**src/rtl/can_rx_fifo_if.sv**
```systemverilog
// Bundles the CAN receiver frame strobe and the peripheral register bus.
// The master side is the CAN core plus CPU bus; the slave side is the frame FIFO.
interface can_rx_fifo_if;
  logic        frm_valid;
  logic [28:0] frm_id;
  logic        frm_ext;
  logic        frm_rtr;
  logic [3:0]  frm_dlc;
  logic [63:0] frm_data;
  logic        cs;
  logic [2:0]  rs;
  logic [3:0]  bytesel;
  logic [31:0] d;
  logic [31:0] q;
  logic        irq;

  modport master (
    output frm_valid, frm_id, frm_ext, frm_rtr, frm_dlc, frm_data,
    output cs, rs, bytesel, d,
    input  q, irq
  );

  modport slave (
    input  frm_valid, frm_id, frm_ext, frm_rtr, frm_dlc, frm_data,
    input  cs, rs, bytesel, d,
    output q, irq
  );
endinterface

```
**src/rtl/can_rx_fifo.sv**
```systemverilog
// Receive FIFO for accepted CAN frames with an acceptance filter,
// sticky overflow flag and a small register interface.
module can_rx_fifo #(
  parameter int DEPTH = 4
) (
  input logic         clk,
  input logic         reset,
  can_rx_fifo_if.slave bus
);

  localparam int PTR_W = $clog2(DEPTH);
  localparam int CNT_W = PTR_W + 1;

  logic [PTR_W-1:0] head;
  logic [PTR_W-1:0] tail;
  logic [CNT_W-1:0] count;
  logic             ovf;
  logic [1:0]       irqen;
  logic [31:0]      acode;
  logic [31:0]      amask;

  logic [28:0] mem_id   [DEPTH];
  logic        mem_ext  [DEPTH];
  logic        mem_rtr  [DEPTH];
  logic [3:0]  mem_dlc  [DEPTH];
  logic [63:0] mem_data [DEPTH];

  logic        empty;
  logic        full;
  logic        wr_en;
  logic        ctrl_wr;
  logic        pop;
  logic        ovf_clr;
  logic        accept;
  logic        push;
  logic        ovf_set;
  logic [31:0] filt_key;

  assign empty    = (count == '0);
  assign full     = (count == CNT_W'(DEPTH));
  assign wr_en    = bus.cs && (bus.bytesel != 4'b0000);
  assign ctrl_wr  = wr_en && (bus.rs == 3'd1);
  assign pop      = ctrl_wr && bus.bytesel[1] && bus.d[8] && !empty;
  assign ovf_clr  = ctrl_wr && bus.bytesel[0] && bus.d[6];
  assign filt_key = {bus.frm_ext, 2'b00, bus.frm_id};
  assign accept   = (((filt_key ^ acode) & amask) == 32'd0);
  // A pop in the same cycle frees the slot, so a full FIFO can still take the frame.
  assign push     = bus.frm_valid && accept && (!full || pop);
  assign ovf_set  = bus.frm_valid && accept && full && !pop;

  always_ff @(posedge clk or posedge reset) begin
    if (reset) begin
      head  <= '0;
      tail  <= '0;
      count <= '0;
      ovf   <= 1'b0;
      irqen <= 2'b00;
      acode <= 32'd0;
      amask <= 32'd0;
    end else begin
      if (push) tail <= tail + 1'b1;
      if (pop)  head <= head + 1'b1;
      if (push && !pop)      count <= count + 1'b1;
      else if (pop && !push) count <= count - 1'b1;
      if (ovf_set)      ovf <= 1'b1;
      else if (ovf_clr) ovf <= 1'b0;
      if (ctrl_wr && bus.bytesel[2]) irqen <= bus.d[17:16];
      for (int i = 0; i < 4; i++) begin
        if (wr_en && bus.rs == 3'd4 && bus.bytesel[i]) acode[8*i +: 8] <= bus.d[8*i +: 8];
        if (wr_en && bus.rs == 3'd5 && bus.bytesel[i]) amask[8*i +: 8] <= bus.d[8*i +: 8];
      end
    end
  end

  // Entry storage carries no reset; count gates every read of it.
  always_ff @(posedge clk) begin
    if (push) begin
      mem_id[tail]   <= bus.frm_id;
      mem_ext[tail]  <= bus.frm_ext;
      mem_rtr[tail]  <= bus.frm_rtr;
      mem_dlc[tail]  <= bus.frm_dlc;
      mem_data[tail] <= bus.frm_data;
    end
  end

  logic [28:0] hd_id;
  logic        hd_ext;
  logic        hd_rtr;
  logic [3:0]  hd_dlc;
  logic [63:0] hd_data;

  always_comb begin
    hd_id   = '0;
    hd_ext  = 1'b0;
    hd_rtr  = 1'b0;
    hd_dlc  = '0;
    hd_data = '0;
    if (!empty) begin
      hd_id   = mem_id[head];
      hd_ext  = mem_ext[head];
      hd_rtr  = mem_rtr[head];
      hd_dlc  = mem_dlc[head];
      hd_data = mem_data[head];
    end
  end

  always_comb begin
    bus.q = 32'd0;
    if (bus.cs) begin
      case (bus.rs)
        3'd0:    bus.q = {hd_ext, hd_rtr, 1'b0, hd_id};
        3'd1:    bus.q = {14'd0, irqen, 3'd0, 5'(count), 1'b0, ovf, full, empty, hd_dlc};
        3'd2:    bus.q = hd_data[31:0];
        3'd3:    bus.q = hd_data[63:32];
        3'd4:    bus.q = acode;
        3'd5:    bus.q = amask;
        default: bus.q = 32'd0;
      endcase
    end
  end

  assign bus.irq = (irqen[0] & ~empty) | (irqen[1] & ovf);

endmodule

```
**src/flat_wrapper.sv**
```systemverilog
// flat-port wrapper written by rule: the top's interface ports become plain ports
module can_rx_fifo_flat 
#(
  parameter int DEPTH = 4
)
  (clk, reset, bus_frm_valid, bus_frm_id, bus_frm_ext, bus_frm_rtr, bus_frm_dlc, bus_frm_data, bus_cs, bus_rs, bus_bytesel, bus_d, bus_q, bus_irq);
  can_rx_fifo_if bus_i ();
  input logic clk;
  input logic reset;
  input wire logic [$bits(bus_i.frm_valid)-1:0] bus_frm_valid;
  input wire logic [$bits(bus_i.frm_id)-1:0] bus_frm_id;
  input wire logic [$bits(bus_i.frm_ext)-1:0] bus_frm_ext;
  input wire logic [$bits(bus_i.frm_rtr)-1:0] bus_frm_rtr;
  input wire logic [$bits(bus_i.frm_dlc)-1:0] bus_frm_dlc;
  input wire logic [$bits(bus_i.frm_data)-1:0] bus_frm_data;
  input wire logic [$bits(bus_i.cs)-1:0] bus_cs;
  input wire logic [$bits(bus_i.rs)-1:0] bus_rs;
  input wire logic [$bits(bus_i.bytesel)-1:0] bus_bytesel;
  input wire logic [$bits(bus_i.d)-1:0] bus_d;
  output wire logic [$bits(bus_i.q)-1:0] bus_q;
  output wire logic [$bits(bus_i.irq)-1:0] bus_irq;
  assign bus_i.frm_valid = bus_frm_valid;
  assign bus_i.frm_id = bus_frm_id;
  assign bus_i.frm_ext = bus_frm_ext;
  assign bus_i.frm_rtr = bus_frm_rtr;
  assign bus_i.frm_dlc = bus_frm_dlc;
  assign bus_i.frm_data = bus_frm_data;
  assign bus_i.cs = bus_cs;
  assign bus_i.rs = bus_rs;
  assign bus_i.bytesel = bus_bytesel;
  assign bus_i.d = bus_d;
  assign bus_q = bus_i.q;
  assign bus_irq = bus_i.irq;
  can_rx_fifo #(.DEPTH(DEPTH)) u_core (.clk(clk), .reset(reset), .bus(bus_i));
endmodule
```
**config.mk**
```make
export PLATFORM = ihp-sg13g2
export DESIGN_NAME = can_rx_fifo_flat
export DESIGN_NICKNAME = d
export VERILOG_FILES = /design/src/rtl/can_rx_fifo_if.sv /design/src/rtl/can_rx_fifo.sv /design/src/flat_wrapper.sv
export SDC_FILE = /design/constraint.sdc
export NUM_CORES = 1
export LEC_CHECK = 0
export BUFFER_PORTS_ARGS = -buffer_cell sg13g2_buf_2
export CAP_MARGIN = 20
export CORE_ASPECT_RATIO = 1.75
export CORE_UTILIZATION = 64
export CTS_CLUSTER_DIAMETER = 40
export CTS_CLUSTER_SIZE = 6
export DETAILED_ROUTE_END_ITERATION = 6
export HOLD_SLACK_MARGIN = 0.08
export PLACE_DENSITY = 0.95
export SETUP_SLACK_MARGIN = 0.2
export SYNTH_ARGS = -nofsm -noshare
export SYNTH_HDL_FRONTEND = slang
export SYNTH_SLANG_ARGS = --single-unit
```
**constraint.sdc**
```tcl
create_clock -name clk -period 2.8 [get_ports clk]
set_input_delay 0 -clock clk [delete_from_list [all_inputs] [get_ports clk]]
set_output_delay 0 -clock clk [all_outputs]
set_load 0.01 [all_outputs]
```
**ihp-sg13g2_excerpts/config.mk**
```make
# Some lines of ihp-sg13g2/config.mk
# A value set with ?= is a default, which the design's own settings replace.
export DONT_USE_CELLS += \
sg13g2_lgcp_1 \
sg13g2_sighold \
sg13g2_slgcp_1 \
sg13g2_dfrbp_2
export MIN_ROUTING_LAYER    ?= Metal2
export MAX_ROUTING_LAYER    ?= Metal5
```
**ihp-sg13g2_excerpts/tech.lef**
```lef
# Some lines of ihp-sg13g2/lef/sg13g2_tech.lef
LAYER Metal2
  TYPE ROUTING ;
  DIRECTION VERTICAL ;
  PITCH 0.48 ;
  WIDTH 0.20 ;
END Metal2
LAYER Metal3
  TYPE ROUTING ;
  DIRECTION HORIZONTAL ;
  PITCH 0.42 ;
  WIDTH 0.20 ;
END Metal3
LAYER Metal4
  TYPE ROUTING ;
  DIRECTION VERTICAL ;
  PITCH 0.48 ;
  WIDTH 0.20 ;
END Metal4
LAYER Metal5
  TYPE ROUTING ;
  DIRECTION HORIZONTAL ;
  PITCH 0.42 ;
  WIDTH 0.20 ;
END Metal5
# Some lines of ihp-sg13g2/lef/sg13g2_stdcell.lef
SITE CoreSite
  CLASS CORE ;
  SIZE 0.48 BY 3.78 ;
END CoreSite
```
**ihp-sg13g2_excerpts/setRC.tcl**
```tcl
# Some lines of ihp-sg13g2/setRC.tcl
# kohm/um and pF/um, for estimates until the routed wires are extracted.
set_layer_rc -layer Metal2 -resistance 2.53519E-03 -capacitance 1.69121E-04
set_layer_rc -layer Metal3 -resistance 1.54329E-03 -capacitance 1.82832E-04
set_layer_rc -layer Metal4 -resistance 6.31424E-04 -capacitance 1.66454E-04
set_layer_rc -layer Metal5 -resistance 6.84051E-04 -capacitance 8.57431E-05
set_wire_rc -signal -resistance 2.07259E-03 -capacitance 1.73072E-04
set_wire_rc -clock -resistance 2.48603E-03 -capacitance 1.44812E-04
```
**ihp-sg13g2_excerpts/cells.lib**
```liberty
/* Excerpt of the cell library that the flow read, with its values unchanged. It holds, for a
   selection of cell families, the type with the most total area after synthesis (run 1). Some cells
   of the worst setup path after layout (run 1) are included. Some of that path's arcs have their
   delay table, with only the index points near the path's slews and loads. Where several tables fit
   an arc's edges, the slowest sets its delay; tables that set no delay on this path are left out.
   Other cells, attributes and tables are omitted. */
/* ihp-sg13g2/lib/sg13g2_stdcell_typ_1p20V_25C.lib */
library (sg13g2_stdcell_typ_1p20V_25C) {
  delay_model : table_lookup;
  capacitive_load_unit (1,pf);
  leakage_power_unit : "1pW";
  time_unit : "1ns";
  voltage_unit : "1V";
  input_threshold_pct_fall : 50;
  input_threshold_pct_rise : 50;
  nom_temperature : 25;
  nom_voltage : 1.2;
  output_threshold_pct_fall : 50;
  output_threshold_pct_rise : 50;
  slew_lower_threshold_pct_fall : 20;
  slew_lower_threshold_pct_rise : 20;
  slew_upper_threshold_pct_fall : 80;
  slew_upper_threshold_pct_rise : 80;
  operating_conditions (sg13g2_stdcell_typ_1p20V_25C) {
    process : 1;
    temperature : 25;
    voltage : 1.2;
  }
  lu_table_template (TIMING_DELAY_7x7ds1) {
    variable_1 : input_net_transition;
    variable_2 : total_output_net_capacitance;
  }
  cell (sg13g2_a22oi_1) {
    area : 10.8486;
    cell_leakage_power : 138.865;
    pin (Y) {
      direction : "output";
      function : "!((A1*A2)+(B1*B2))";
    }
    pin (A1) {
      direction : "input";
      capacitance : 0.00310361;
    }
    pin (A2) {
      direction : "input";
      capacitance : 0.00309569;
    }
    pin (B1) {
      direction : "input";
      capacitance : 0.00303787;
    }
    pin (B2) {
      direction : "input";
      capacitance : 0.00301539;
    }
  }
  cell (sg13g2_buf_16) {
    area : 45.36;
    cell_leakage_power : 1385.39;
    pin (X) {
      direction : "output";
      function : "A";
    }
    pin (A) {
      direction : "input";
      capacitance : 0.0170499;
    }
  }
  cell (sg13g2_buf_4) {
    area : 14.5152;
    pin (X) {
      direction : "output";
      function : "A";
      timing () {
        related_pin : "A";
        timing_sense : positive_unate;
        timing_type : combinational;
        cell_fall (TIMING_DELAY_7x7ds1) {
          index_1 ("0.0186, 0.0966, 0.174");
          index_2 ("0.001, 0.0936");
          values ( \
            "0.0624446, 0.126646", \
            "0.0998451, 0.165055", \
            "0.124525, 0.191821" \
          );
        }
      }
    }
    pin (A) {
      direction : "input";
      capacitance : 0.00370215;
    }
  }
  cell (sg13g2_dfrbpq_1) {
    area : 48.9888;
    cell_leakage_power : 510.516;
    pin (Q) {
      direction : "output";
      function : "IQ";
      timing () {
        related_pin : "CLK";
        timing_sense : non_unate;
        timing_type : rising_edge;
        cell_fall (TIMING_DELAY_7x7ds1) {
          index_1 ("0.0186, 0.0966");
          index_2 ("0.0234, 0.039, 0.0648");
          values ( \
            "0.209118, 0.243731, 0.300859", \
            "0.246853, 0.281603, 0.338701" \
          );
        }
      }
    }
    pin (CLK) {
      direction : "input";
      capacitance : 0.00276968;
    }
    pin (D) {
      direction : "input";
      capacitance : 0.00141962;
    }
    pin (RESET_B) {
      direction : "input";
      capacitance : 0.00508666;
    }
    ff (IQ,IQN) {
      clear : "RESET_B'";
      clocked_on : "CLK";
      next_state : "D";
    }
  }
  cell (sg13g2_mux2_1) {
    area : 18.144;
    cell_leakage_power : 246.339;
    pin (X) {
      direction : "output";
      function : "(!S*A0)+(S*A1)";
      timing () {
        related_pin : "S";
        timing_sense : negative_unate;
        timing_type : combinational;
        when : "(A0 * !A1)";
        cell_fall (TIMING_DELAY_7x7ds1) {
          index_1 ("0.0966, 0.174, 0.3294");
          index_2 ("0.001, 0.0234");
          values ( \
            "0.171992, 0.237997", \
            "0.193266, 0.259153", \
            "0.223782, 0.289763" \
          );
        }
      }
    }
    pin (A0) {
      direction : "input";
      capacitance : 0.00278055;
    }
    pin (A1) {
      direction : "input";
      capacitance : 0.00288461;
    }
    pin (S) {
      direction : "input";
      capacitance : 0.00505031;
    }
  }
  cell (sg13g2_nor2_2) {
    area : 10.8864;
    pin (Y) {
      direction : "output";
      function : "!(A+B)";
      timing () {
        related_pin : "B";
        timing_sense : negative_unate;
        timing_type : combinational;
        cell_rise (TIMING_DELAY_7x7ds1) {
          index_1 ("0.0186, 0.0966, 0.174");
          index_2 ("0.001, 0.0234");
          values ( \
            "0.0310609, 0.0993172", \
            "0.0515849, 0.133242", \
            "0.062146, 0.161613" \
          );
        }
      }
    }
    pin (A) {
      direction : "input";
      capacitance : 0.00580332;
    }
    pin (B) {
      direction : "input";
      capacitance : 0.00560432;
    }
  }
  cell (sg13g2_xor2_1) {
    area : 14.5152;
    cell_leakage_power : 184.817;
    pin (X) {
      direction : "output";
      function : "(A^B)";
    }
    pin (A) {
      direction : "input";
      capacitance : 0.00574527;
    }
    pin (B) {
      direction : "input";
      capacitance : 0.00513561;
    }
  }
}
```
The excerpt's cells in the synthesized netlist (run 1):

Cells by type
* dfrbpq_1: count 470, total area 23024.7 µm²
* mux2_1: count 497, total area 9017.6 µm²
* buf_16: count 20, total area 907.2 µm²
* a22oi_1: count 74, total area 802.8 µm²
* xor2_1: count 31, total area 450.0 µm²
* buf_4: count 21, total area 304.8 µm²
* nor2_2: count 2, total area 21.8 µm²
* types not in the excerpt (26): count 364, total area 6486.5 µm²
* total: count 1479, total area 41015.3 µm²

Worst setup path after layout (run 1), arc by arc:

With extracted wires. A load is pins plus wire; the timer also models wire resistance, so a delay can differ from the table's value at that load.

* kind: register -> register
* clock arrival at the launching flip-flop: 0.3222 ns

Arc by arc
* dfrbpq_1: arc CLK to Q, transitions rise to fall, input wire delay 0.0000 ns, input slew 0.0226 ns, fanout 3, output load 0.0237 pF, cell delay 0.2115 ns
* xor2_1: arc A to X, transitions fall to fall, input wire delay 0.0005 ns, input slew 0.0787 ns, fanout 1, output load 0.0058 pF, cell delay 0.1234 ns
* a22oi_1: arc B1 to Y, transitions fall to rise, input wire delay 0.0001 ns, input slew 0.0648 ns, fanout 1, output load 0.0295 pF, cell delay 0.2456 ns
* nand4_1: arc B to Y, transitions rise to fall, input wire delay 0.0013 ns, input slew 0.2747 ns, fanout 2, output load 0.0164 pF, cell delay 0.2799 ns
* nor4_2: arc C to Y, transitions fall to rise, input wire delay 0.0004 ns, input slew 0.2319 ns, fanout 4, output load 0.0320 pF, cell delay 0.3391 ns
* nand3_1: arc C to Y, transitions rise to fall, input wire delay 0.0008 ns, input slew 0.3272 ns, fanout 1, output load 0.0060 pF, cell delay 0.1613 ns
* buf_4: arc A to X, transitions fall to fall, input wire delay 0.0001 ns, input slew 0.0981 ns, fanout 3, output load 0.0253 pF, cell delay 0.1173 ns
* nor2_2: arc B to Y, transitions fall to rise, input wire delay 0.0003 ns, input slew 0.0352 ns, fanout 3, output load 0.0165 pF, cell delay 0.0846 ns
* buf_2: arc A to X, transitions rise to rise, input wire delay 0.0002 ns, input slew 0.0900 ns, fanout 7, output load 0.0559 pF, cell delay 0.1729 ns
* buf_2: arc A to X, transitions rise to rise, input wire delay 0.0017 ns, input slew 0.1202 ns, fanout 7, output load 0.0587 pF, cell delay 0.1882 ns
* buf_2: arc A to X, transitions rise to rise, input wire delay 0.0019 ns, input slew 0.1261 ns, fanout 7, output load 0.0604 pF, cell delay 0.1930 ns
* mux2_1: arc S to X, transitions rise to fall, input wire delay 0.0013 ns, input slew 0.1298 ns, fanout 1, output load 0.0084 pF, cell delay 0.2030 ns

* arrival time: 2.6503 ns
* required time: 3.0030 ns
* path slack: 0.3527 ns

==> results.txt, run 1 <==
Counting instances, the worst hold path has a depth of 3. The simple-gate area share of the yosys netlist is 2.34%. For hold timing, the worst endpoint is u_core.acode[29].

The instance count of the mapped netlist came out at 1479. The share of synthesized area spent on multiplexers is 31.4%. The hold path startpoint is bus_bytesel[3]. Measured along the y axis, the die boundary spans 370 um. The cell at the root of the clock tree is sg13g2_buf_16. Routability-driven placement finished with a final weighted congestion of 0.538. The peak supply drop came out at 6.35 mV.

The final count of pins violating max slew is 0. The fraction of layout instances using a drive strength above 1 is 13.5%. The via count is 16341. At the pin with the least slew margin, the transition time is 624 ps. By area, the combinational part of the netlist is dominated by multiplexers. The number of distinct library cell variants in the gate-level netlist after synthesis is 33. The flow ran to the end, but the final reports show violations.

The number of antenna violations at the first check in global routing is 1. TritonCTS built the clock tree. Yosys attributes the largest share of cell area to sg13g2_dfrbpq_1 (56%), sg13g2_mux2_1 (22%), sg13g2_mux4_1 (9.4%), sg13g2_buf_16 (2.2%), sg13g2_a22oi_1 (2.0%).

Gates resized during post-CTS repair numbered 0. The average wire per standard cell is 43.4 um. The first-pass GRT wire length is 144000 um. The worst register-to-register path has a setup slack of 350 ps. The total inserted antenna cells came out at 0. The area fraction in compound gates after synthesis came out at 2.92%. The number of cell rows is 88.

In this run the static leakage power is 1300 nW. The most used standard cell by instance count after synthesis is sg13g2_mux2_1. The count of endpoints failing hold in the final timing report came out at 0.

The die covers 83700 um2. For this run, the leading register cell type out of synthesis is sg13g2_dfrbpq_1. The I/O pin count came out at 175. Entering global routing, the biggest net connects 17 pins. The endpoint of the worst register-to-register path is u_core.mem_data[1][28]. The finished cells cover 51000 um2.

The global-route usage over all layers came out at 15.4%. The kind of critical path is reg2reg. The total congestion overflow is 0.

The number of maximum-capacitance constraint violations came out at 0. The count of synthesis-stage warnings from yosys came out at 1. Clock tree synthesis inserted a total of 97 buffers. The beginning of the worst register-to-register path is u_core.acode[1]. The kind of start point of the critical path is a flip-flop.

By count the netlist is led by sg13g2_mux2_1 (497), sg13g2_dfrbpq_1 (470), sg13g2_mux4_1 (101). The required time of the critical path is 3000 ps. After synthesis, flip-flops and latches occupy 56.1% of the total area. The arrival time of the worst setup path came out at 2650 ps. The worst setup skew after layout is 15.4 ps. The max-fanout violation count is 1.

The relative max-transition margin is 75.1%. The mean number of vias per cell is 7.12. The library cell with the largest summed area after synthesis is sg13g2_dfrbpq_1. The count of unresolved DRC violations after routing is 0. The port buffer count came out at 174.

The total number of nets in the final design is 2432. The post-synthesis instance area is 41000 um2. The register clock-pin slew on the reported worst setup and hold paths is 20 ps.

The final antenna-violating net count came out at 0. The number of tapcells came out at 0. The number of global-route vias before repair came to 16745. Setup repair after global routing left no endpoint under its margin. Setup violations remaining at the end of the flow were counted as 0. The areal power density over the cells came out at 523 nW/um2. The peak clock frequency supported by timing came out at 409 MHz. The insertion delay to the later sink of the worst-skew pair came out at 330 ps. The worst setup path is captured at a flip-flop. Measured in cells, the most critical reg-to-reg path has a length of 11.

The post-place instance area is 44300 um2. The starting utilization of the core area came out at 64.5%. After filler insertion, the fill cell instance count of the layout stands at 1853.

The maximum net fanout on the critical path is 7. The number of buffers on the longest clock path came out at 3. The total core area came out at 63500 um2. The sum of net half-perimeters after detailed placement is 60100 um. The shortest clock period the worst path allows after layout is 2450 ps.

The clock drives 470 sinks. The per-instance average area after synthesis is 27.7 um2. The portion of synthesized cell area occupied by the leading cell type came out at 56.1%. Synthesis inferred 470 register bits. Setup total negative slack on the finished layout was measured at 0 ps. The final reports fail on fanout limit. The sum of routed wire length over all layers is 99500 um. The initial detailed-routing violation count is 1569. The critical path startpoint is u_core.acode[1]. The worst hold path class is in2reg.

Of the total synthesized cell area, the portion taken by XOR and XNOR cells is 1.27%. The H-tree generated during clock tree synthesis spans 4 levels. Before antenna repair, the detailed router went through 5 iterations. The area overhead of the layout relative to synthesis came out at 24.3%. The worst path uses 87.4% of the clock period. The chip width is 226 um.
-- routing by layer --
layer / GRT usage [%] / routed length, um / vias to the layer above
Metal1: - / - / 7214
Metal4: 3.36 / 10800 / 8
Metal3: 19.5 / 36200 / 1048
Metal5: 0 / 8 / -
Metal2: 41.4 / 52400 / 8071
-- cells by family (layout without fill, tap and decap cells) --
group           count (synthesis)  after routing
flops                         470            470
other cells                     1            396
simple gates                  104            104
buf+inv                       156            576
xor+xnor                       36             36
mux                           598            598
compound gates                114            114
-- registers in the layout (all words and copies together) (netlist names) --
signal and cells:
u_core.acode 32, u_core.irqen 2, u_core.mem_rtr 4, u_core.mem_dlc 16, u_core.mem_data 256, u_core.mem_ext 4, u_core.head 2, u_core.mem_id 116
u_core.amask 32, u_core.tail 2, u_core.ovf 1, u_core.count 3
-- where the power goes --
part	internal, mW	switching [mW]
registers	12.7	1.24
clock network	5.06	2.37
logic	3.19	2.11
total	20.9	5.73
-- cells in the final DEF (no fill, tap or decap), types with 5 or more instances in the layout --
cell                  instances
sg13g2_a22oi_1               74
sg13g2_dlygate4sd3_1        135
sg13g2_xor2_1                31
sg13g2_mux4_1               101
sg13g2_mux2_1               497
sg13g2_buf_4                  5
sg13g2_o21ai_1               32
sg13g2_tiehi                396
sg13g2_dfrbpq_1             470
sg13g2_or2_1                  9
sg13g2_and2_1                40
sg13g2_nor2b_1               13
sg13g2_buf_8                  5
sg13g2_buf_16                97
sg13g2_inv_1                 11
sg13g2_nor2_1                 7
sg13g2_nand4_1                5
sg13g2_buf_2                196
sg13g2_buf_1                125
sg13g2_a221oi_1               6
sg13g2_xnor2_1                5
sg13g2_nand2_1               12
-- final cells by class --
class,count,area [um2],area share [%]
multi-input combinational,852,15600,30.5
clock buffer,98,4420,8.67
inverter,8,43.5,0.0854
timing repair buffer,465,5060,9.91
tie,396,2870,5.63
clock inverter,5,30.8,0.0605
sequential,470,23000,45.1
-- worst max-delay path, stage by stage (launching register included) --
cell and delay, ps:
sg13g2_dfrbpq_1 210, sg13g2_xor2_1 120, sg13g2_a22oi_1 250, sg13g2_nand4_1 280
sg13g2_nor4_2 340, sg13g2_nand3_1 160, sg13g2_buf_4 120, sg13g2_nor2_2 80
sg13g2_buf_2 170, sg13g2_buf_2 190, sg13g2_buf_2 190, sg13g2_mux2_1 200
-- what timing repair did --
item                                    in CTS  in global routing
hold buffers                               134                  1
endpoints found under the setup margin       0                 85
setup buffers                                0                  5
endpoints found under the hold margin      467                  1
-- metrics by stage --
stage | setup slack (ps) | power (mW) | util [%] | hold slack (ps) | std cells
after detailed placement | 395 | 18.6 | 69.7 | 199 | 2051
after CTS | 281 | 26.2 | 80.2 | 82.2 | 2288
after global routing | 242 | 27.3 | 80.3 | 92.6 | 2294
final | 353 | 26.7 | 80.3 | 164 | 2294
after floorplan | 1250 | 17.2 | - | 129 | 1874
after global placement | 533 | 18.3 | 69.7 | 200 | 2051
-- worst max path at each step --
stage                                        end  slack, ps  cells after the start
after floorplan             u_core.mem_id[1][11]       1250                     10
after global placement    u_core.mem_data[3][43]        530                      9
after detailed placement  u_core.mem_data[3][44]        400                      9
after CTS                 u_core.mem_data[3][45]        280                      9
after global routing      u_core.mem_data[2][52]        240                      9
final                     u_core.mem_data[1][28]        350                     11
(Power assumes the default switching activity.)
==> run 2: changes to the inputs <==
- PLACE_DENSITY: 0.95 -> 0.9
==> run 2 against run 1 <==
Compared with the run above:
- the run still ends with fanout limit unresolved
- critical path type unchanged
- highest routed layer unchanged
- first-iteration DRC count is 11% lower
- flip-flop and latch count stayed put
- setup slack better by 110 ps
- cell area rose by 1.5%
==> results.txt, run 2 (synthesis gave the netlist of run 1 again) <==
The starting utilization of the core area came out at 64.5% (unchanged). The cell with the largest stage delay on the worst path is sg13g2_or3_1. The number of fill cells in the layout came to 1788 (-3.5%). The number of global-route vias before repair is 16637 (-0.64%).

The TritonCTS clock tree is built. The first-pass detailed-route iteration total is 5 (unchanged). The global-route usage over all layers is 15.1% (-0.27 points). The y dimension of the die is 370 um (unchanged). The pre-CTS setup slack is 483 ps (+87.8 ps). The number of buffers on the longest clock path came out at 3 (unchanged).

The final-layout setup total negative slack came out at 0 ps (unchanged). The maximum net fanout on the critical path was 8 (+1). The worst path buffer plus inverter count came out at 3 (-1). The final antenna-violating net count was 0 (unchanged). The arrival time of the worst setup path came out at 2530 ps (-120 ps). Leaving out fill and tap cells, the most frequent cells in the layout are sg13g2_mux2_1 (497), sg13g2_dfrbpq_1 (470), sg13g2_tiehi (396). The first-pass GRT wire length came to 142000 um (-1.4%).

Tracing the worst setup path back leads to its startpoint at u_core.acode[1]. The fraction of layout instances using a drive strength above 1 is 14.1% (+0.59 points). For hold timing, the worst endpoint is u_core.acode[30]. The register clock-pin slew on the reported worst setup and hold paths was 20 ps (about the same). The port buffer count came to 174 (unchanged). The sum of net half-perimeters after detailed placement came to 58600 um (-2.6%).

The number of cells on the worst reg-to-reg path came to 10 (-1). The initial detailed-routing violation count came to 1396 (-11%). The insertion delay to the later sink of the worst-skew pair came out at 350 ps (+20 ps). The count of unresolved DRC violations after routing came out at 0 (unchanged). The area enclosed by the die boundary came to 83700 um2 (unchanged). The worst setup path is captured at a flip-flop. The number of cell rows came out at 88 (unchanged). The endpoint identified for the worst register-to-register timing path is u_core.mem_data[2][12]. The library cell used most frequently in the layout, excluding fill and tap cells, is sg13g2_mux2_1. The worst setup path is launched from a flip-flop.

The run finished, with violations left. The chip width is 226 um (unchanged). Setup repair after global routing left no endpoint under its margin. The final count of pins violating max slew was 0 (unchanged). The sum of routed wire length over all layers came out at 97500 um (-2.0%). The beginning of the worst register-to-register path is u_core.acode[1]. The peak supply drop is 7.55 mV (+19%). The mean number of vias per cell is 6.96 (-2.3%). The least setup slack across all paths after layout came to 464 ps (+111 ps). The final worst-path cycle share was 83.4% (-4.0 points). The peak clock frequency supported by timing came out at 428 MHz (+4.8%). The total CTS buffers is 98 (+1.0%). The most flop-heavy register is u_core.mem_data. The kind of critical path is reg2reg. In this run the most critical hold path is launched from bus_d[30]. The count of endpoints failing hold in the final timing report is 0 (unchanged). The clock sink total is 470 (unchanged). The worst hold path class is in2reg. The shortest clock period the worst path allows after layout came out at 2340 ps (-111 ps). Relative to the synthesized area, the layout overhead comes to 26.2%. The peak per-stage delay on the critical path is 310 ps (-30 ps).

The required time of the critical path is 2990 ps (about the same). The total inserted antenna cells came out at 0 (unchanged). The total core area is 63500 um2 (unchanged). The number of H-tree levels is 4 (unchanged).

The number of antenna violations at the first check in global routing came to 0 (-1). The worst setup skew after layout was 26.9 ps (+11.5 ps). The setup violation total in the final timing report came out at 0 (unchanged). The relative max-transition margin is 75.2% (about the same). The max-fanout violation count came out at 1 (unchanged). Counting stages on the worst path, the most repeated cell is sg13g2_buf_2.

The total congestion overflow is 0 (unchanged). The total number of nets in the final design is 2440 (+0.33%). The number of maximum-capacitance constraint violations came out at 0 (unchanged). The via count is 16131 (-1.3%). The final reports fail on fanout limit. The slew at the pin closest to its max-slew limit came to 622 ps (-1.63 ps). The number of tapcells is 0 (unchanged). The average wire per standard cell came to 42.1 um (-3.0%).

The signal on the critical path passes through xor2_1, a22oi_1, nand4_1, nor4_2, nand2_2, or3_1, buf_4, buf_2, buf_2, mux2_1. In the final layout, the registers with the most flip-flops are u_core.mem_data x256, u_core.mem_id x116. The total of cells resized after clock tree synthesis is 0 (unchanged). The final weighted congestion of routability-driven global placement came out at 0.533 (-0.97%).

The tree is rooted in a sg13g2_buf_16. In this design, the largest share of critical-path delay is due to simple AND/OR/NAND/NOR gates. The instance count along the most critical hold path is 3 (unchanged). The maximum number of pins on one net before global-route repair came to 17 (unchanged). The I/O pin count came out at 175 (unchanged). The areal power density over the cells was 533 nW/um2 (+2.0%). The leakage power total is 1270 nW (-2.0%). The flip-flop count of the largest register after layout is 256 (unchanged). The flop-to-flop setup slack came out at 460 ps (+110 ps).
==> run 2: changes by cell type in the layout (fill, tap and decap cells not counted), moves of 2 or more <==
cell | previous run | this run
sg13g2_buf_1 | 125 | 133
sg13g2_inv_1 | 11 | 9
sg13g2_buf_8 | 5 | 3
sg13g2_buf_2 | 196 | 199
sg13g2_buf_4 | 5 | 2
sg13g2_inv_2 | 2 | 4
sg13g2_buf_16 | 97 | 113
==> run 2: where the power goes <==
group	switching [mW]	internal [mW]
registers	1.25	12.7
clock network	2.51	5.88
logic	2.07	3.19
total	5.83	21.8
==> run 2: cell type report <==
class | instances | area [um2] | area share, %
Sequential cell | 470 | 23000 | 44.5
Clock buffer | 114 | 5150 | 9.95
Timing Repair Buffer | 472 | 5070 | 9.79
Inverter | 8 | 43.5 | 0.0841
Multi-Input combinational cell | 852 | 15600 | 30.0
Clock inverter | 6 | 45.4 | 0.0876
Tie cell | 396 | 2870 | 5.55
==> run 2: metrics by stage <==
step                total power, mW  hold WS [ps]  instances  cell area, um2  util [%]
floorplan                      17.2           129       1874           43900         -
global placement               18.3           199       2059           44300      69.7
detailed placement             18.5           200       2059           44300      69.7
CTS                            27.1          96.0       2314           51700      81.3
global route                   28.3           149       2318           51800      81.4
finish                         27.6           227       2318           51800      81.4
==> run 2: how the worst max path moves through the flow <==
stage               depth (start not counted)                      to
floorplan                                  10    u_core.mem_id[1][11]
global placement                            9  u_core.mem_data[1][25]
detailed placement                          9  u_core.mem_data[0][60]
CTS                                         9  u_core.mem_data[0][60]
global route                               10  u_core.mem_data[1][17]
finish                                     10  u_core.mem_data[2][12]
==> run 2: timing repair <==
action | 4_1_cts | 5_1_grt
hold endpoints to repair | 467 | 12
setup buffers | 0 | 3
endpoints found under the setup margin | 0 | 48
hold buffers | 135 | 1
==> run 2: metal layers <==
metal	track usage [%]	routed length, um	up-vias
Metal3	19.4	36000	967
Metal1	-	-	7233
Metal4	3.09	9590	20
Metal5	0	110	-
Metal2	40.5	51800	7911
==> run 2: worst min-delay path, stage by stage <==
cell	delay, ps
sg13g2_dlygate4sd3_1	350
sg13g2_buf_2	80
sg13g2_mux2_1	80
==> run 3: changes to the inputs <==
- CORE_UTILIZATION: 64 -> 54
- PLACE_DENSITY: 0.9 -> 0.81
- clock period: 2.8 -> 1.9 ns (I/O delays scaled with it)
==> run 3 against run 2 <==
Compared with the run above:
- the flow finishes with violations (fanout limit, setup timing)
- sequential share of layout area decreased by 3.6 points
- critical path depth rose by 3
- global-route usage decreased by 3.2 points
- via count grew 1.0%
- first-iteration DRC count fell by 1.1%
- setup slack lost 610 ps
- cell area rose by 8.9%
- power rose by 46%
- flip-flop and latch count did not move
- critical path type unchanged
- highest routed layer unchanged
==> results.txt, run 3 (synthesis gave the netlist of run 1 again) <==
The worst setup path is captured at a flip-flop. The worst hold path class is in2async. The worst path buffer plus inverter count is 6 (+3). The sum of routed wire length over all layers is 100000 um (+2.6%). The number of buffers on the longest clock path came out at 3 (unchanged). The leakage power total is 1850 nW (+45%). The proportion of power drawn by the clock network was 27.1% (-3.3 points). The final count of pins violating max slew is 0 (unchanged).

The most flop-heavy register is u_core.mem_data. In the final layout, the registers with the most flip-flops are u_core.mem_data x256, u_core.mem_id x116. Setup repair after global routing could not meet its margin everywhere. The part of the total power dissipated in sequential elements came out at 51.0% (+0.5 points).

The commonest non-fill, non-tap cell in the layout is sg13g2_mux2_1. Traced cell by cell, the critical path runs through xor2_1, a22oi_1, nand4_1, buf_2, nor4_2, buf_2, nand2_2, or3_2, buf_8, buf_16, buf_16, buf_8, mux2_1. The setup violation total in the final timing report is 381 (+381). The mean number of vias per cell came out at 6.79 (-2.5%). The maximum number of pins on one net before global-route repair is 17 (unchanged). The relative max-transition margin was 76.9% (+1.7 points). The total core area is 75400 um2 (+19%). The fraction of layout instances using a drive strength above 1 came out at 20.4% (+6.3 points). The pre-CTS setup slack was -164 ps (-646 ps). The flip-flop count of the largest register after layout is 256 (unchanged). In this run the critical register-to-register path is captured at u_core.mem_data[2][40]. In this run the critical register-to-register path is launched from u_core.acode[10].

The gate family responsible for the most delay along the worst path is simple AND/OR/NAND/NOR gates. The number of tapcells came out at 0 (unchanged). The peak clock frequency supported by timing came out at 489 MHz (+14%). The first-pass GRT wire length came to 131000 um (-7.1%). The net switching power of the design is 8.51 mW (+46%). The via count came out at 16292 (+1.0%). The number of global-route vias before repair is 16308 (-2.0%).

The areal power density over the cells is 713 nW/um2 (+34%). The Metal3 usage in global routing came out at 16.5% (-3.0 points). The number of H-tree levels is 4 (unchanged). The peak supply drop is 10.4 mV (+38%). The global-route usage over all layers was 12.0% (-3.2 points). The count of unresolved DRC violations after routing is 0 (unchanged). The final reports fail on fanout limit, setup timing. The register clock-pin slew on the reported worst setup and hold paths is 20 ps (about the same). The design internal power is 31.7 mW (+46%). The total congestion overflow is 0 (unchanged). The post-place instance area came to 46000 um2 (+3.8%). The count of endpoints failing hold in the final timing report is 0 (unchanged).

The clock sink total came to 470 (unchanged). The final worst-path cycle share came out at 108% (+24 points). The sum of net half-perimeters after detailed placement is 62100 um (+6.0%). The global-route track usage on Metal4 is 1.02% (-2.1 points). The flow ran to the end, but the final reports show violations.

The proportion of total power due to net switching came out at 21.2% (+0.039 points). The part of the total power dissipated in combinational logic is 21.9% (+2.8 points). TritonCTS built the clock tree. The area overhead of the layout relative to synthesis is 37.4%.

The slowest stage of the critical path belongs to the cell sg13g2_a22oi_1. The peak per-stage delay on the critical path is 250 ps (-60 ps). The initial detailed-routing violation count is 1380 (-1.1%). The shortest clock period the worst path allows after layout came out at 2040 ps (-293 ps). The area of all placed cells without fillers came out at 56400 um2 (+8.9%). The arrival time of the worst setup path is 2250 ps (-280 ps). The starting utilization of the core area came out at 54.4% (-10 points). The number of maximum-capacitance constraint violations is 0 (unchanged). The final antenna-violating net count is 0 (unchanged). The I/O pin count came to 175 (unchanged). The number of antenna violations at the first check in global routing came out at 0 (unchanged). The port buffer count is 174 (unchanged). The flop-to-flop setup slack came out at -140 ps (-610 ps). The least setup slack across all paths after layout came to -143 ps (-607 ps).

The critical path is of the reg2reg type. The final-layout setup total negative slack is -23490 ps (-23490 ps). The cell sitting at the root of the clock tree is a sg13g2_buf_16. The average wire per standard cell came to 41.7 um (-0.93%).

STA classifies the critical path startpoint as a flip-flop. The total CTS buffers came out at 97 (-1.0%). The number of cells on the worst reg-to-reg path is 13 (+3). The slew at the pin closest to its max-slew limit came out at 580 ps (-42.2 ps). The first-pass detailed-route iteration total came out at 5 (unchanged).

The max-fanout violation count came out at 1 (unchanged). The total inserted antenna cells is 0 (unchanged). The final weighted congestion of routability-driven global placement came out at 0.475 (-11%). The top cell types in the final layout, fill and taps aside, are sg13g2_mux2_1 (483), sg13g2_dfrbpq_1 (466), sg13g2_tiehi (396).

The required time of the critical path was 2110 ps (-880 ps). The total number of nets in the final design came to 2538 (+4.0%). The maximum net fanout on the critical path is 7 (-1).

The Metal2 capacity usage during global routing came out at 31.9% (-8.6 points). The insertion delay to the later sink of the worst-skew pair came out at 330 ps (-20 ps). The area enclosed by the die boundary came out at 97200 um2 (+16%).

The worst setup skew after layout was 17.7 ps (-9.22 ps). The y dimension of the die is 400 um (+8.0%). The final core utilization is 74.7% (-6.7 points).

The chip width came to 243 um (+7.5%). The number of cell rows is 96 (+9.1%). Metal2 is the most crowded layer.
[run 3: changes by cell type in the layout (fill, tap and decap cells not counted), moves of 3 or more]
| cell | before | now |
|---|---|---|
| sg13g2_buf_8 | 3 | 49 |
| sg13g2_buf_1 | 133 | 77 |
| sg13g2_dfrbpq_1 | 470 | 466 |
| sg13g2_buf_4 | 2 | 9 |
| sg13g2_buf_16 | 113 | 196 |
| sg13g2_mux2_2 | 0 | 14 |
| sg13g2_buf_2 | 199 | 202 |
| sg13g2_mux2_1 | 497 | 483 |
| sg13g2_dfrbpq_2 | 0 | 4 |
[run 3: routing by layer]
metal	vias up	routed length [um]
Metal2	8158	56200
Metal1	7418	-
Metal5	-	72
Metal3	709	37300
Metal4	7	6440
[run 3: repair_timing]
item	in CTS	in global routing
setup buffers	34	35
endpoints found under the hold margin	463	0
setup endpoints to repair	431	432
hold buffers	136	0
pin swaps	13	36
gates resized for setup	148	124
[run 3: power by group through the flow]
stage                     clock (mW)  combinational (mW)  sequential, mW
after detailed placement           0                7.22            20.3
after CTS                       10.7                7.73            20.2
final                           10.9                8.81            20.5
after global routing            11.2                9.25            20.7
after global placement             0                7.05            20.1
after floorplan                    0                5.71            19.6
[run 3: layout make-up]
cell class / instances / area [um2]
clock buffer: 98 / 4420
sequential: 470 / 23000
tie: 396 / 2870
clock inverter: 5 / 30.8
inverter: 8 / 43.5
timing repair buffer: 571 / 10400
multi-input combinational: 852 / 15600
fill: 2528 / 19000
[run 3: per-stage QoR]
stage / hold slack (ps) / instances / power [mW]
after floorplan: 129 / 1874 / 25.3
after CTS: 102 / 2365 / 38.7
after detailed placement: 200 / 2092 / 27.5
final: 161 / 2400 / 40.2
after global placement: 199 / 2092 / 27.2
after global routing: 116 / 2400 / 41.2
[run 3: how the worst max path moves through the flow]
stage                startpoint                     end  depth (start not counted)
6_report       u_core.acode[10]  u_core.mem_data[2][40]                         13
5_1_grt        u_core.acode[13]   u_core.mem_data[3][6]                         11
4_1_cts        u_core.acode[12]  u_core.mem_data[2][12]                         11
3_5_place_dp   u_core.acode[12]  u_core.mem_data[2][19]                         11
3_3_place_gp   u_core.acode[15]  u_core.mem_data[2][27]                         11
2_1_floorplan  u_core.acode[15]    u_core.mem_id[1][11]                         10
